==> config.mk <==
export PLATFORM = asap7
export DESIGN_NAME = serial_subtractor
export DESIGN_NICKNAME = d
export VERILOG_FILES = /design/src/rtl/serial_sub_pkg.sv /design/src/rtl/fs_cell.sv /design/src/rtl/serial_subtractor.sv
export SDC_FILE = /design/constraint.sdc
export NUM_CORES = 1
export LEC_CHECK = 0
export BUFFER_PORTS_ARGS = -buffer_cell BUFx2_ASAP7_75t_R
export CAP_MARGIN = 5
export CORE_ASPECT_RATIO = 0.75
export CORE_MARGIN = 2.5
export CORE_UTILIZATION = 45
export CORNER = BC
export CTS_BUF_LIST = BUFx8_ASAP7_75t_R
export DETAILED_ROUTE_END_ITERATION = 16
export PLACE_DENSITY_LB_ADDON = 0.1
export SLEW_MARGIN = 25
export SYNTH_ARGS = -nofsm -noshare
export SYNTH_HDL_FRONTEND = slang
export SYNTH_HIERARCHICAL = 1
export SYNTH_MINIMUM_KEEP_SIZE = 0
export SYNTH_SLANG_ARGS = --single-unit
==> constraint.sdc <==
# times in ps, capacitances in fF
create_clock -name clk -period 280 [get_ports clk]
set_input_delay 42 -clock clk [delete_from_list [all_inputs] [get_ports clk]]
set_output_delay 42 -clock clk [all_outputs]
set_load 10 [all_outputs]
==> src/rtl/serial_sub_pkg.sv <==
// Shared types and elaboration helpers for the serial subtractor.
// Optional signed-overflow output is enabled with SERIAL_SUB_OVF_EN.
package serial_sub_pkg;

    typedef enum logic [1:0] {
        IDLE = 2'd0,
        RUN  = 2'd1,
        DONE = 2'd2
    } sub_state_t;

    // Step counter width; a single-step configuration still needs one bit.
    function automatic int cnt_width(input int steps);
        int w;
        w = $clog2(steps);
        return (w < 32'sd1) ? 32'sd1 : w;
    endfunction

endpackage

==> src/rtl/fs_cell.sv <==
// Combinational single-bit full-subtractor cell: d = a - b - bi, bo = borrow out.
module fs_cell (
    input  logic a,
    input  logic b,
    input  logic bi,
    output logic d,
    output logic bo
);

    assign d  = a ^ b ^ bi;
    assign bo = (~a & b) | (~(a ^ b) & bi);

endmodule

==> src/rtl/serial_subtractor.sv <==
// Multi-cycle subtractor: diff = a - b - bin, DIGIT bits per clock, LSB first.
// Define SERIAL_SUB_OVF_EN to add the signed-overflow output ovf.
module serial_subtractor
    import serial_sub_pkg::*;
#(
    parameter int WIDTH = 8,
    parameter int DIGIT = 1
) (
    input  logic             clk,
    input  logic             rst_n,
    input  logic             in_valid,
    output logic             in_ready,
    input  logic [WIDTH-1:0] a,
    input  logic [WIDTH-1:0] b,
    input  logic             bin,
    output logic             out_valid,
    input  logic             out_ready,
    output logic [WIDTH-1:0] diff,
    output logic             bout
`ifdef SERIAL_SUB_OVF_EN
    ,
    output logic             ovf
`endif
);

    localparam int STEPS = WIDTH / DIGIT;
    localparam int CW    = cnt_width(STEPS);

    generate
        if (WIDTH < 32'sd1 || DIGIT < 32'sd1 || (WIDTH % DIGIT) != 32'sd0) begin : g_bad_cfg
            $error("serial_subtractor: WIDTH must be >= 1 and a multiple of DIGIT");
        end
    endgenerate

    sub_state_t               state_r;
    sub_state_t               state_s;
    logic                     in_ready_r;
    logic                     out_valid_r;
    logic [WIDTH-1:0]         a_r;
    logic [WIDTH-1:0]         b_r;
    logic [WIDTH-1:0]         result_r;
    logic                     borrow_r;
    logic [CW-1:0]            cnt_r;
    logic                     last_s;
    logic [DIGIT:0]           chain_s;
    logic [DIGIT-1:0]         d_s;
    logic [WIDTH+DIGIT-1:0]   cat_s;

    assign last_s = (cnt_r == CW'(STEPS - 32'sd1));

    // Ripple chain of cells over the low digit of the operand shift registers.
    assign chain_s[0] = borrow_r;
    for (genvar i = 0; i < DIGIT; i++) begin : g_cell
        fs_cell u_cell (
            .a  (a_r[i]),
            .b  (b_r[i]),
            .bi (chain_s[i]),
            .d  (d_s[i]),
            .bo (chain_s[i+1])
        );
    end

    // New digits enter at the top; the concat keeps WIDTH == DIGIT legal.
    assign cat_s = {d_s, result_r};

    // Next-state decode.
    always_comb begin
        state_s = state_r;
        case (state_r)
            IDLE: begin
                if (in_valid) begin
                    state_s = RUN;
                end else begin
                    state_s = IDLE;
                end
            end
            RUN: begin
                if (last_s) begin
                    state_s = DONE;
                end else begin
                    state_s = RUN;
                end
            end
            DONE: begin
                if (out_ready) begin
                    state_s = IDLE;
                end else begin
                    state_s = DONE;
                end
            end
            default: state_s = IDLE;
        endcase
    end

    // State register with registered handshake flags decoded from the next state.
    always_ff @(posedge clk or negedge rst_n) begin
        if (!rst_n) begin
            state_r     <= IDLE;
            in_ready_r  <= 1'b1;
            out_valid_r <= 1'b0;
        end else begin
            state_r     <= state_s;
            in_ready_r  <= (state_s == IDLE);
            out_valid_r <= (state_s == DONE);
        end
    end

`ifdef SERIAL_SUB_OVF_EN
    logic a_msb_r;
    logic b_msb_r;
    logic ovf_r;

    // Sign capture at acceptance; overflow resolved on the final step.
    always_ff @(posedge clk or negedge rst_n) begin
        if (!rst_n) begin
            a_msb_r <= 1'b0;
            b_msb_r <= 1'b0;
            ovf_r   <= 1'b0;
        end else begin
            if (state_r == IDLE && in_valid) begin
                a_msb_r <= a[WIDTH-1];
                b_msb_r <= b[WIDTH-1];
            end else if (state_r == RUN && last_s) begin
                ovf_r <= (a_msb_r ^ b_msb_r) & (a_msb_r ^ d_s[DIGIT-1]);
            end
        end
    end

    assign ovf = ovf_r;
`endif

    // Operand, result, borrow and step-counter datapath.
    always_ff @(posedge clk or negedge rst_n) begin
        if (!rst_n) begin
            a_r      <= {WIDTH{1'b0}};
            b_r      <= {WIDTH{1'b0}};
            result_r <= {WIDTH{1'b0}};
            borrow_r <= 1'b0;
            cnt_r    <= {CW{1'b0}};
        end else begin
            case (state_r)
                IDLE: begin
                    if (in_valid) begin
                        a_r      <= a;
                        b_r      <= b;
                        borrow_r <= bin;
                        cnt_r    <= {CW{1'b0}};
                    end
                end
                RUN: begin
                    a_r      <= a_r >> DIGIT;
                    b_r      <= b_r >> DIGIT;
                    result_r <= cat_s[WIDTH+DIGIT-1:DIGIT];
                    borrow_r <= chain_s[DIGIT];
                    cnt_r    <= cnt_r + CW'(1'b1);
                end
                default: begin
                end
            endcase
        end
    end

    assign in_ready  = in_ready_r;
    assign out_valid = out_valid_r;
    assign diff      = result_r;
    assign bout      = borrow_r;

endmodule
# --- After elaboration in Yosys (flattened, before gate mapping) ---
# Index checks and enable logic that the tools add are counted.
# W data, S select, Z words.
totals:
  regBits: 32
  input_bits: 21
  out_inout_bits: 11
  elab_cells: 37
op_classes:
  add_sub_neg: 1
  n_eq_ne: 5
  mux: 12
  bitwise: 7
  reduce_logical: 4
op_table:
  columns: ["operator", "n"]
  rows:
  - ["$pmux W8 S2", 2]
  - ["$mux W8", 2]
  - ["$pmux W2 S3", 1]
  - ["$pmux W3 S2", 1]
  - ["$eq A2 B2 Y1 const B", 2]
  - ["$logic_not A2 Y1", 2]
  - ["$mux W2", 2]
  - ["$add A3 B1 Y3 const B", 1]
  - ["$eq A3 B3 Y1 const B", 1]
  - ["$mux W3", 1]
  - ["$and A1 B1 Y1", 2]
  - ["$eq A2 B1 Y1 const B", 1]
  - ["$mux W1", 2]
  - ["$ne A2 B2 Y1 const B", 1]
  - ["$not A1 Y1", 2]
  - ["$pmux W1 S2", 1]
  - ["$reduce_and A2 Y1", 1]
  - ["$reduce_bool A2 Y1", 1]
  - ["$xor A1 B1 Y1", 2]
  - ["$or A1 B1 Y1", 1]

# --- Logic depth before layout (Yosys ltp) ---
# Gate-level depths: netlist (run 1).
depth:
  depth_word: 5
  ltp_mapped: 7

# --- Modules after synthesis ---
# The synthesis (run 1) kept the hierarchy.
by_module_without_submodules:
  columns: ["module", "n_inst", "cells_per_inst", "area_per_inst_um2", "seq_area_each_um2"]
  rows:
  - ["serial_subtractor", 1, 162, 23.080, 11.751]
  - ["fs_cell", 1, 3, 0.350, 0.000]

# --- Worst setup path before layout (run 1) ---
# Ideal clock, no wire load.
synth_path:
  kind: "reg2reg"
  startpoint: "register borrow_r (netlist: bout)"
  endpoint: "register borrow_r (netlist: bout)"
  setup_time_ps: 14.7
  t_arrival_ps: 161.9
  required_time_ps: 265.3
  slack_ps: 103.4
  path_stages_with_launch: 7
  period_less_slack_ps: 176.6
  cell_sequence: "DFFASRHQNx1 > INVx1 > FAx1 > INVx3 > AND3x1 > AO21x1 > OA21x2"
synth_via:
  elab_chain_cells: 3
synth_lines:
  columns: ["element", "line", "source"]
  rows:
  - ["start, declared", "serial_subtractor.sv:42", "logic borrow_r;"]
  - ["start signal, assigned", "serial_subtractor.sv:146", "borrow_r <= bin;"]
  - ["start signal, assigned", "serial_subtractor.sv:154", "borrow_r <= chain_s[DIGIT];"]
  - ["$and A1 B1 Y1", "fs_cell.sv:11", "assign bo = (~a & b) | (~(a ^ b) & bi);"]
  - ["$or A1 B1 Y1", "fs_cell.sv:11", null]
  - ["net chain_s[1]", "serial_subtractor.sv:45", "logic [DIGIT:0] chain_s;"]
  - ["$pmux W1 S2", "serial_subtractor.sv:141", "case (state_r)"]
# The timed path passes the listed nets, and every way through them passes these cells.
# A chain may end at the register's enable or synchronous reset.

# --- Worst setup path after layout (run 1) ---
layout_path:
  startpoint: "register out_valid_r (netlist: out_valid)"
  endpoint: "output out_valid"
layout_rtl:
  columns: ["element", "line", "source"]
  rows:
  - ["start, declared", "serial_subtractor.sv:38", "logic out_valid_r;"]
  - ["start signal, assigned", "serial_subtractor.sv:104", "out_valid_r <= (state_s == DONE);"]
  - ["end, declared", "serial_subtractor.sv:16", "output logic out_valid,"]
# No word-level cell between the ends.

==> results of run 1 <==
-- sequential cells by signal, indices dropped and copies added, names as in the netlist --
| signal | cells |
|---|---|
| state_r | 1 |
| a_r | 8 |
| diff | 8 |
| cnt_r | 3 |
| in_ready | 1 |
| out_valid | 1 |
| b_r | 8 |
| bout | 1 |
-- placed cells by master, fill, tap and decap left out, types with 2 or more instances in the layout --
| master | n |
|---|---|
| OAI21x1 | 2 |
| INVx3 | 4 |
| NAND2x1 | 2 |
| AND3x1 | 4 |
| BUFx3 | 2 |
| AO22x1 | 4 |
| OR3x1 | 23 |
| OA211x2 | 14 |
| TIEHIx1 | 31 |
| AO21x1 | 7 |
| DFFASRHQNx1 | 31 |
| AOI21x1 | 14 |
| BUFx2 | 31 |
| AND2x2 | 2 |
| INVx1 | 34 |
| BUFx8 | 5 |
| OA21x2 | 9 |
-- worst max-delay path by stage --
stage                    endpoint  cells past startpoint                start
5_1_grt                 out_valid                      2  out_valid$_DFF_PN0_
3_3_place_gp   a_r[3]$_DFFE_PN0P_                      4  out_valid$_DFF_PN0_
6_report                out_valid                      2  out_valid$_DFF_PN0_
2_1_floorplan    bout$_DFFE_PN0P_                      6     bout$_DFFE_PN0P_
3_5_place_dp   a_r[3]$_DFFE_PN0P_                      4  out_valid$_DFF_PN0_
4_1_cts                 out_valid                      2  out_valid$_DFF_PN0_
-- per-layer routing --
metal / vias up / track usage [%] / part of all wire (%)
M1: 629 / - / -
M2: 933 / 8.64 / 36
M3: 127 / 7.23 / 44
M4: 24 / 2.52 / 14
M5: 0 / 1.82 / 6.1
M6: 0 / 0 / 0
M7: - / 0 / 0
-- power groups by stage --
stage                     logic (mW)  registers (mW)  clock network, mW
after floorplan                0.517           0.323                  0
after global placement         0.559           0.335                  0
after detailed placement       0.564           0.337                  0
after CTS                      0.566           0.333              0.144
after global routing           0.587           0.338              0.150
final                          0.563           0.333              0.143
-- per-stage QoR --
step	cell area [sq um]	hold WS [ps]	cells	util (%)	setup slack, ps
final	28.4	21.9	269	58.0	60.2
after global routing	28.4	25.1	269	58.0	55.9
after global placement	27.4	39.2	261	55.9	85.5
after CTS	28.4	24.1	269	58.0	62.7
after detailed placement	27.4	39.8	261	55.9	81.3
after floorplan	24.7	16.2	195	-	103
-- worst max-delay path, delay by kind of cell, from the launching register on --
family,cells,cell delay [ps]
buffers and inverters,2,69
flip-flops,1,65
-- cell type report --
| class | instances | area (sq um) |
|---|---|---|
| multi-input cells | 86 | 8.91 |
| well taps | 44 | 1.28 |
| fillers | 299 | 20.6 |
| tie cells | 31 | 1.36 |
| clock inverters | 3 | 0.146 |
| repair buffers | 33 | 2.43 |
| inverters | 36 | 1.69 |
| flip-flops and latches | 31 | 11.8 |
| clock buffers | 5 | 0.875 |
-- cells by family after synthesis --
| group | count (synthesis) |
|---|---|
| compound gates | 51 |
| buf+inv | 47 |
| simple gates | 34 |
| flops | 31 |
| fa+ha+maj | 1 |
| other cells | 1 |
==> metrics.md, run 1 <==
| Metric | Value |
|---|---|
| Adder-Cell Fraction of Synth Area | `0.871%` |
| Sequential Power Share | `32.1%` |
| Via/cell ratio | `6.37` |
| Max incr delay on CP | `roughly 65 ps` |
| Yosys warning count | `33` |
| Largest family of logic cells by synthesized area | `compound AO/OA/AOI/OAI gates` |
| Compound-gate portion of the synthesized area | `24.1%` |
| Layout Nets | `246` |
| Crit path max fanout | `26` |
| Initial Util | `47.7%` |
| Max Freq | `4.55 GHz` |
| M2 WL | `around 180 um` |
| Root Buffer | `BUFx8` |
| Power, Total | `~1.0 mW` |
| # diodes | `0` |
| Post-synth top area share | `around half` |
| RSZ-0062 raised after global routing | `no` |
| Synth cell count leaders | `INVx1 (32), DFFASRHQNx1 (31), OR3x1 (23)` |
| FP Rows | `22` |
| First-pass GRT wire length | `787 um` |
| CP arrival | `178 ps` |
| Final Max Slew Viols | `0` |
| Area of the mapped netlist | `23.4 sq um` |
| Psw | `0.427 mW` |
| Area leader, netlist | `DFFASRHQNx1` |
| Max-Slew Margin vs Limit | `between 60 and 70%` |
| Ranking of synthesized cells by area | `DFFASRHQNx1 (50%), OR3x1 (8.6%), AOI21x1 (7.0%)` |
| Status | `completed` |
| Post-DP HPWL | `around 360 um` |
| 1st-pass router iterations | `2` |
| Synth Instances | `165` |
| M4 WL | `between 60 and 70 um` |
| Final worst-path cycle share | `78.5%` |
| Vias | `1,713` |
| Most instantiated library cell after synthesis | `INVx1` |
| P_int | `0.611 mW` |
| Primary FF master, synth | `DFFASRHQNx1` |
| Share of cells above drive strength 1 | `31.6%` |
| CTS Buf Count | `5` |
| Core area | `49.1 sq um` |
| Static Leak | `around 13 nW` |
| Library cells used by synthesis | `22` |
| Slowest-stage cell, CP | `DFFASRHQNx1` |
| Crit-path cells | `INVx3 -> BUFx2` |
| Initial DRC count | `between 60 and 70` |
| Wire per inst | `between 1.5 and 2 um` |
| Clock power frac | `about 14%` |
| Vias in the first global route | `around 1,600` |
| Switching Fraction | `41.1%` |
| Max_cap viols | `0` |
| Clock transition at path regs | `just over 10 ps` |
| Drt total wl | `around 490 um` |
| Die Wd | `13.3 um` |
| Worst Reg2Reg Path Length in Cells | `4` |
| Clk buf depth | `2` |
| Fin. Hold Viols | `0` |
| Sum Neg Setup Slack | `0 ps` |
| Simple logic cell fraction of the synthesized area | `13.0%` |
| PD cells | `approximately 37,000 nW/um^2` |
| Tot GR Track Use | `4.10%` |
| Worst R2R Setup Slack | `78 ps` |
| CTS Sinks | `31` |
| Post-CTS Hold Fix Bufs | `0` |
| Syn Area/Cell | `about 0.14 sq um` |
| Area delta synth->final | `21.4%` |
| Die area | `150 sq um` |
| Io pins | `32` |
| Critical path class | `flip-flop to output port` |
| VDD IR max | `0.00824 V` |
| R2r startpoint | `out_valid$_DFF_PN0_` |
| Worst hold path type | `primary input to async pin` |
| Reg2reg end | `a_r[3]$_DFFE_PN0P_` |
| Post-route ant nets | `0` |
| Xor and xnor fraction of the mapped netlist area | `0%` |
| Final setup fails | `0` |
| CTS resizes | `0` |
| CP required | `238 ps` |
| CTS tree | `built` |
| DRC violations left | `0` |
| Largest net degree at the start of global routing | `32` |
| # Post-CTS Setup Buffers | `0` |
| GRT overflow | `0` |
| Worst Skew | `1.35 ps` |
| RePlAce Congestion | `0.564` |
| Synthesized flop and latch total | `31` |
| Worst slew pin tran | `106 ps` |
| Comb pwr share | `approximately 54%` |
| Clk Latency, worst-skew pair | `35 ps` |
| Seq/Total Area, Yosys | `50.2%` |
| Worst Setup Start Kind | `flip-flop` |
| Async S/R FF share, synth | `100%` |
| M3 Wirelength | `214 um` |
| Port Buffer Count | `31` |
| H-tree depth | `2` |
| Die Span Y | `approximately 11 um` |
| Min cycle time layout | `220 ps` |
| CP Capture Type | `output port` |
Note: power is estimated with default switching activity, not from simulation.
==> inputs of run 2 (changes only) <==
Settings changed: ABC_AREA from default to 1.
Clock period 280 ps to 180 ps, I/O delays scaled along.
==> run 2 against run 1 <==
Against the previous run:
- final area rose by 13%
- largest power group unchanged
- non-clock buffer count grew 10
- critical endpoint is now b_r[4]$_DFFE_PN0P_
- sequential share of layout area fell by 4.9 points
==> metrics.md, run 2 <==
| Metric | Value |
|---|---|
| Status | `completed (unchanged)` |
| Async S/R FF share, synth | `100% (unchanged)` |
| Initial Util | `48.7% (was 47.7%)` |
| Worst hold path type | `primary input to async pin (unchanged)` |
| Via/cell ratio | `5.55 (was 6.37)` |
| 1st-pass router iterations | `2 (unchanged)` |
| Drt total wl | `479 um (was 491 um)` |
| Worst Skew | `1.17 ps (was 1.35 ps)` |
| Tot GR Track Use | `3.79% (was 4.10%)` |
| PD cells | `55,100 nW/um^2 (was 36,500 nW/um^2)` |
| Crit path max fanout | `10 (was 26)` |
| Max Freq | `5.73 GHz` |
| Area delta synth->final | `21.3% (was 21.4%)` |
| Area of the mapped netlist | `26.6 sq um (was 23.4 sq um)` |
| Synth Instances | `179 (was 165)` |
| Min cycle time layout | `175 ps` |
| Worst Reg2Reg Path Length in Cells | `5 (was 4)` |
| CTS Sinks | `31 (unchanged)` |
| Critical path class | `flip-flop to flip-flop (was flip-flop to output port)` |
| RePlAce Congestion | `0.534 (was 0.564)` |
| Primary FF master, synth | `DFFASRHQNx1 (unchanged)` |
| Share of cells above drive strength 1 | `27.0% (was 31.6%)` |
| Syn Area/Cell | `0.149 sq um (was 0.142 sq um)` |
| Wire per inst | `1.61 um (was 1.83 um)` |
| Worst R2R Setup Slack | `5 ps (was 78 ps)` |
| Io pins | `32 (unchanged)` |
| Largest net degree at the start of global routing | `26 (was 32)` |
| Crit-path cells | `INVx8 -> NAND2x2 -> BUFx3 -> OAI21x1 -> AOI21x1 (was INVx3 -> BUFx2)` |
| Final Max Slew Viols | `0 (unchanged)` |
| Power, Total | `1.78 mW (was 1.04 mW)` |
| Yosys warning count | `33 (unchanged)` |
| Die Span Y | `11.7 um (was 11.2 um)` |
| Static Leak | `15.2 nW (was 12.8 nW)` |
| Port Buffer Count | `31 (unchanged)` |
| Clk Latency, worst-skew pair | `35 ps (about the same)` |
| Die Wd | `13.9 um (was 13.3 um)` |
| Clk buf depth | `2 (unchanged)` |
| Library cells used by synthesis | `24 (was 22)` |
| CTS tree | `built (unchanged)` |
| Adder-Cell Fraction of Synth Area | `0.767% (was 0.871%)` |
| # diodes | `0 (unchanged)` |
| Reg2reg end | `b_r[4]$_DFFE_PN0P_ (was a_r[3]$_DFFE_PN0P_)` |
| Post-route ant nets | `0 (unchanged)` |
| Worst slew pin tran | `88.3 ps (was 106 ps)` |
| Vias in the first global route | `1,611 (was 1,612)` |
| Worst Setup Start Kind | `flip-flop (unchanged)` |
| Layout Nets | `273 (was 246)` |
| CP Capture Type | `flip-flop (was output port)` |
| Ranking of synthesized cells by area | `DFFASRHQNx1 (44%), NOR2x1 (8.5%), OAI21x1 (7.9%) (was DFFASRHQNx1 (50%), OR3x1 (8.6%), AOI21x1 (7.0%))` |
| Top Family by Delay on Critical Path | `flip-flops (was buffers and inverters)` |
| Final worst-path cycle share | `97.0%` |
| Slowest-stage cell, CP | `DFFASRHQNx1 (unchanged)` |
| Post-DP HPWL | `384 um (was 360 um)` |
| Synthesized flop and latch total | `31 (unchanged)` |
| Xor and xnor fraction of the mapped netlist area | `1.21% (was 0%)` |
| Post-synth top area share | `44.2% (was 50.2%)` |
| Most instantiated library cell after synthesis | `DFFASRHQNx1 (was INVx1)` |
| Clock transition at path regs | `10 ps (about the same)` |
| RSZ-0062 raised after global routing | `no (unchanged)` |
| CTS Buf Count | `5 (unchanged)` |
| Initial DRC count | `50 (was 64)` |
| Fin. Hold Viols | `0 (unchanged)` |
| CTS resizes | `0 (unchanged)` |
| H-tree depth | `2 (unchanged)` |
| Max-Slew Margin vs Limit | `72.4% (was 66.8%)` |
| Worst path depth | `5 (was 2)` |
| Seq/Total Area, Yosys | `44.2% (was 50.2%)` |
| Die area | `162 sq um (was 150 sq um)` |
| First-pass GRT wire length | `790 um (was 787 um)` |
| Simple logic cell fraction of the synthesized area | `25.5% (was 13.0%)` |
| Crit path buffers/inverters | `2 (unchanged)` |
| Compound-gate portion of the synthesized area | `17.0% (was 24.1%)` |
| FP Rows | `23 (was 22)` |
| VDD IR max | `0.0167 V (was 0.00824 V)` |
| Max incr delay on CP | `69 ps (was 65 ps)` |
| Vias | `1,653 (was 1,713)` |
| Final setup fails | `0 (unchanged)` |
| Root Buffer | `BUFx8 (unchanged)` |
| Most frequent cells in the layout | `DFFASRHQNx1 (31), TIEHIx1 (31), BUFx2 (31) (was INVx1 (34), DFFASRHQNx1 (31), TIEHIx1 (31), BUFx2 (31), OR3x1 (23))` |
| Synth cell count leaders | `DFFASRHQNx1 (31), INVx1 (28), NOR2x1 (26) (was INVx1 (32), DFFASRHQNx1 (31), OR3x1 (23))` |
| Core area | `54.7 sq um (was 49.1 sq um)` |
| Largest family of logic cells by synthesized area | `simple AND/OR/NAND/NOR gates (was compound AO/OA/AOI/OAI gates)` |
| Max_cap viols | `0 (unchanged)` |
| # Post-CTS Setup Buffers | `0 (unchanged)` |
| Post-CTS Hold Fix Bufs | `0 (unchanged)` |
| CP required | `201 ps (was 238 ps)` |
| GRT overflow | `0 (unchanged)` |
| Sum Neg Setup Slack | `0 ps (unchanged)` |
| R2r startpoint | `state_r[0]$_DFF_PN0_ (was out_valid$_DFF_PN0_)` |
| CP arrival | `196 ps (was 178 ps)` |
| DRC violations left | `0 (unchanged)` |
| Area leader, netlist | `DFFASRHQNx1 (unchanged)` |
-- run 2: final cells by class --
cell class / instances / area, sq um
fill: 313 / 22.4
tie: 31 / 1.36
tap: 46 / 1.34
sequential: 31 / 11.8
clock inverter: 3 / 0.146
timing repair buffer: 43 / 3.37
inverter: 32 / 1.59
clock buffer: 5 / 0.875
multi-input combinational: 107 / 11.8
-- run 2: per-stage QoR --
stage / instances / setup slack (ps) / hold WS, ps / utilization, % / area [sq um]
finish: 298 / 5.37 / 0.450 / 59.0 / 32.3
floorplan: 209 / 17.1 / 1.21 / - / 27.9
detailed placement: 290 / 8.33 / 37.5 / 57.2 / 31.2
global placement: 290 / 11.3 / 37.4 / 57.2 / 31.2
global route: 298 / 2.25 / 1.85 / 59.0 / 32.3
CTS: 298 / 7.16 / 4.10 / 59.0 / 32.3
-- run 2: how the worst max path moves through the flow --
stage / slack (ps) / to / startpoint
global route: 2 / b_r[4]$_DFFE_PN0P_ / state_r[0]$_DFF_PN0_
CTS: 7 / b_r[4]$_DFFE_PN0P_ / state_r[0]$_DFF_PN0_
finish: 5 / b_r[4]$_DFFE_PN0P_ / state_r[0]$_DFF_PN0_
floorplan: 17 / a_r[0]$_DFFE_PN0P_ / out_valid$_DFF_PN0_
global placement: 11 / b_r[3]$_DFFE_PN0P_ / state_r[0]$_DFF_PN0_
detailed placement: 8 / b_r[3]$_DFFE_PN0P_ / state_r[0]$_DFF_PN0_
-- run 2: layer usage --
metal | wire, um | part of all wire [%] | vias up | global-route usage (%)
M5 | 32 | 6.7 | 0 | 1.85
M1 | - | - | 658 | -
M6 | 0 | 0 | 0 | 0
M7 | 0 | 0 | - | 0
M4 | 45 | 9.4 | 26 | 2.04
M3 | 198 | 41 | 75 | 6.22
M2 | 203 | 42 | 894 | 8.63
-- run 2: power by group --
group	internal, mW	switching (mW)	leakage, nW
combinational	0.381	0.647	10.9
clock	0.130	0.0948	0.826
sequential	0.426	0.100	3.52
total	0.937	0.842	15.2
-- run 2: worst register-to-register path, delay by kind of cell, from the launching register on --
kind / cells / stage delay [ps]
AND/OR/NAND/NOR: 1 / 24
flip-flops: 1 / 69
buffers and inverters: 2 / 46
AO/OA/AOI/OAI: 2 / 22
-- run 2: kinds of logic (layout without fill, tap and decap cells) --
logic type / Yosys count / after routing
AND/OR/NAND/NOR: 64 / 64
adder cells (fa/ha/maj): 1 / 1
AO/OA/AOI/OAI: 40 / 40
buffers and inverters: 40 / 83
other: 1 / 31
XOR/XNOR: 2 / 2
flip-flops: 31 / 31
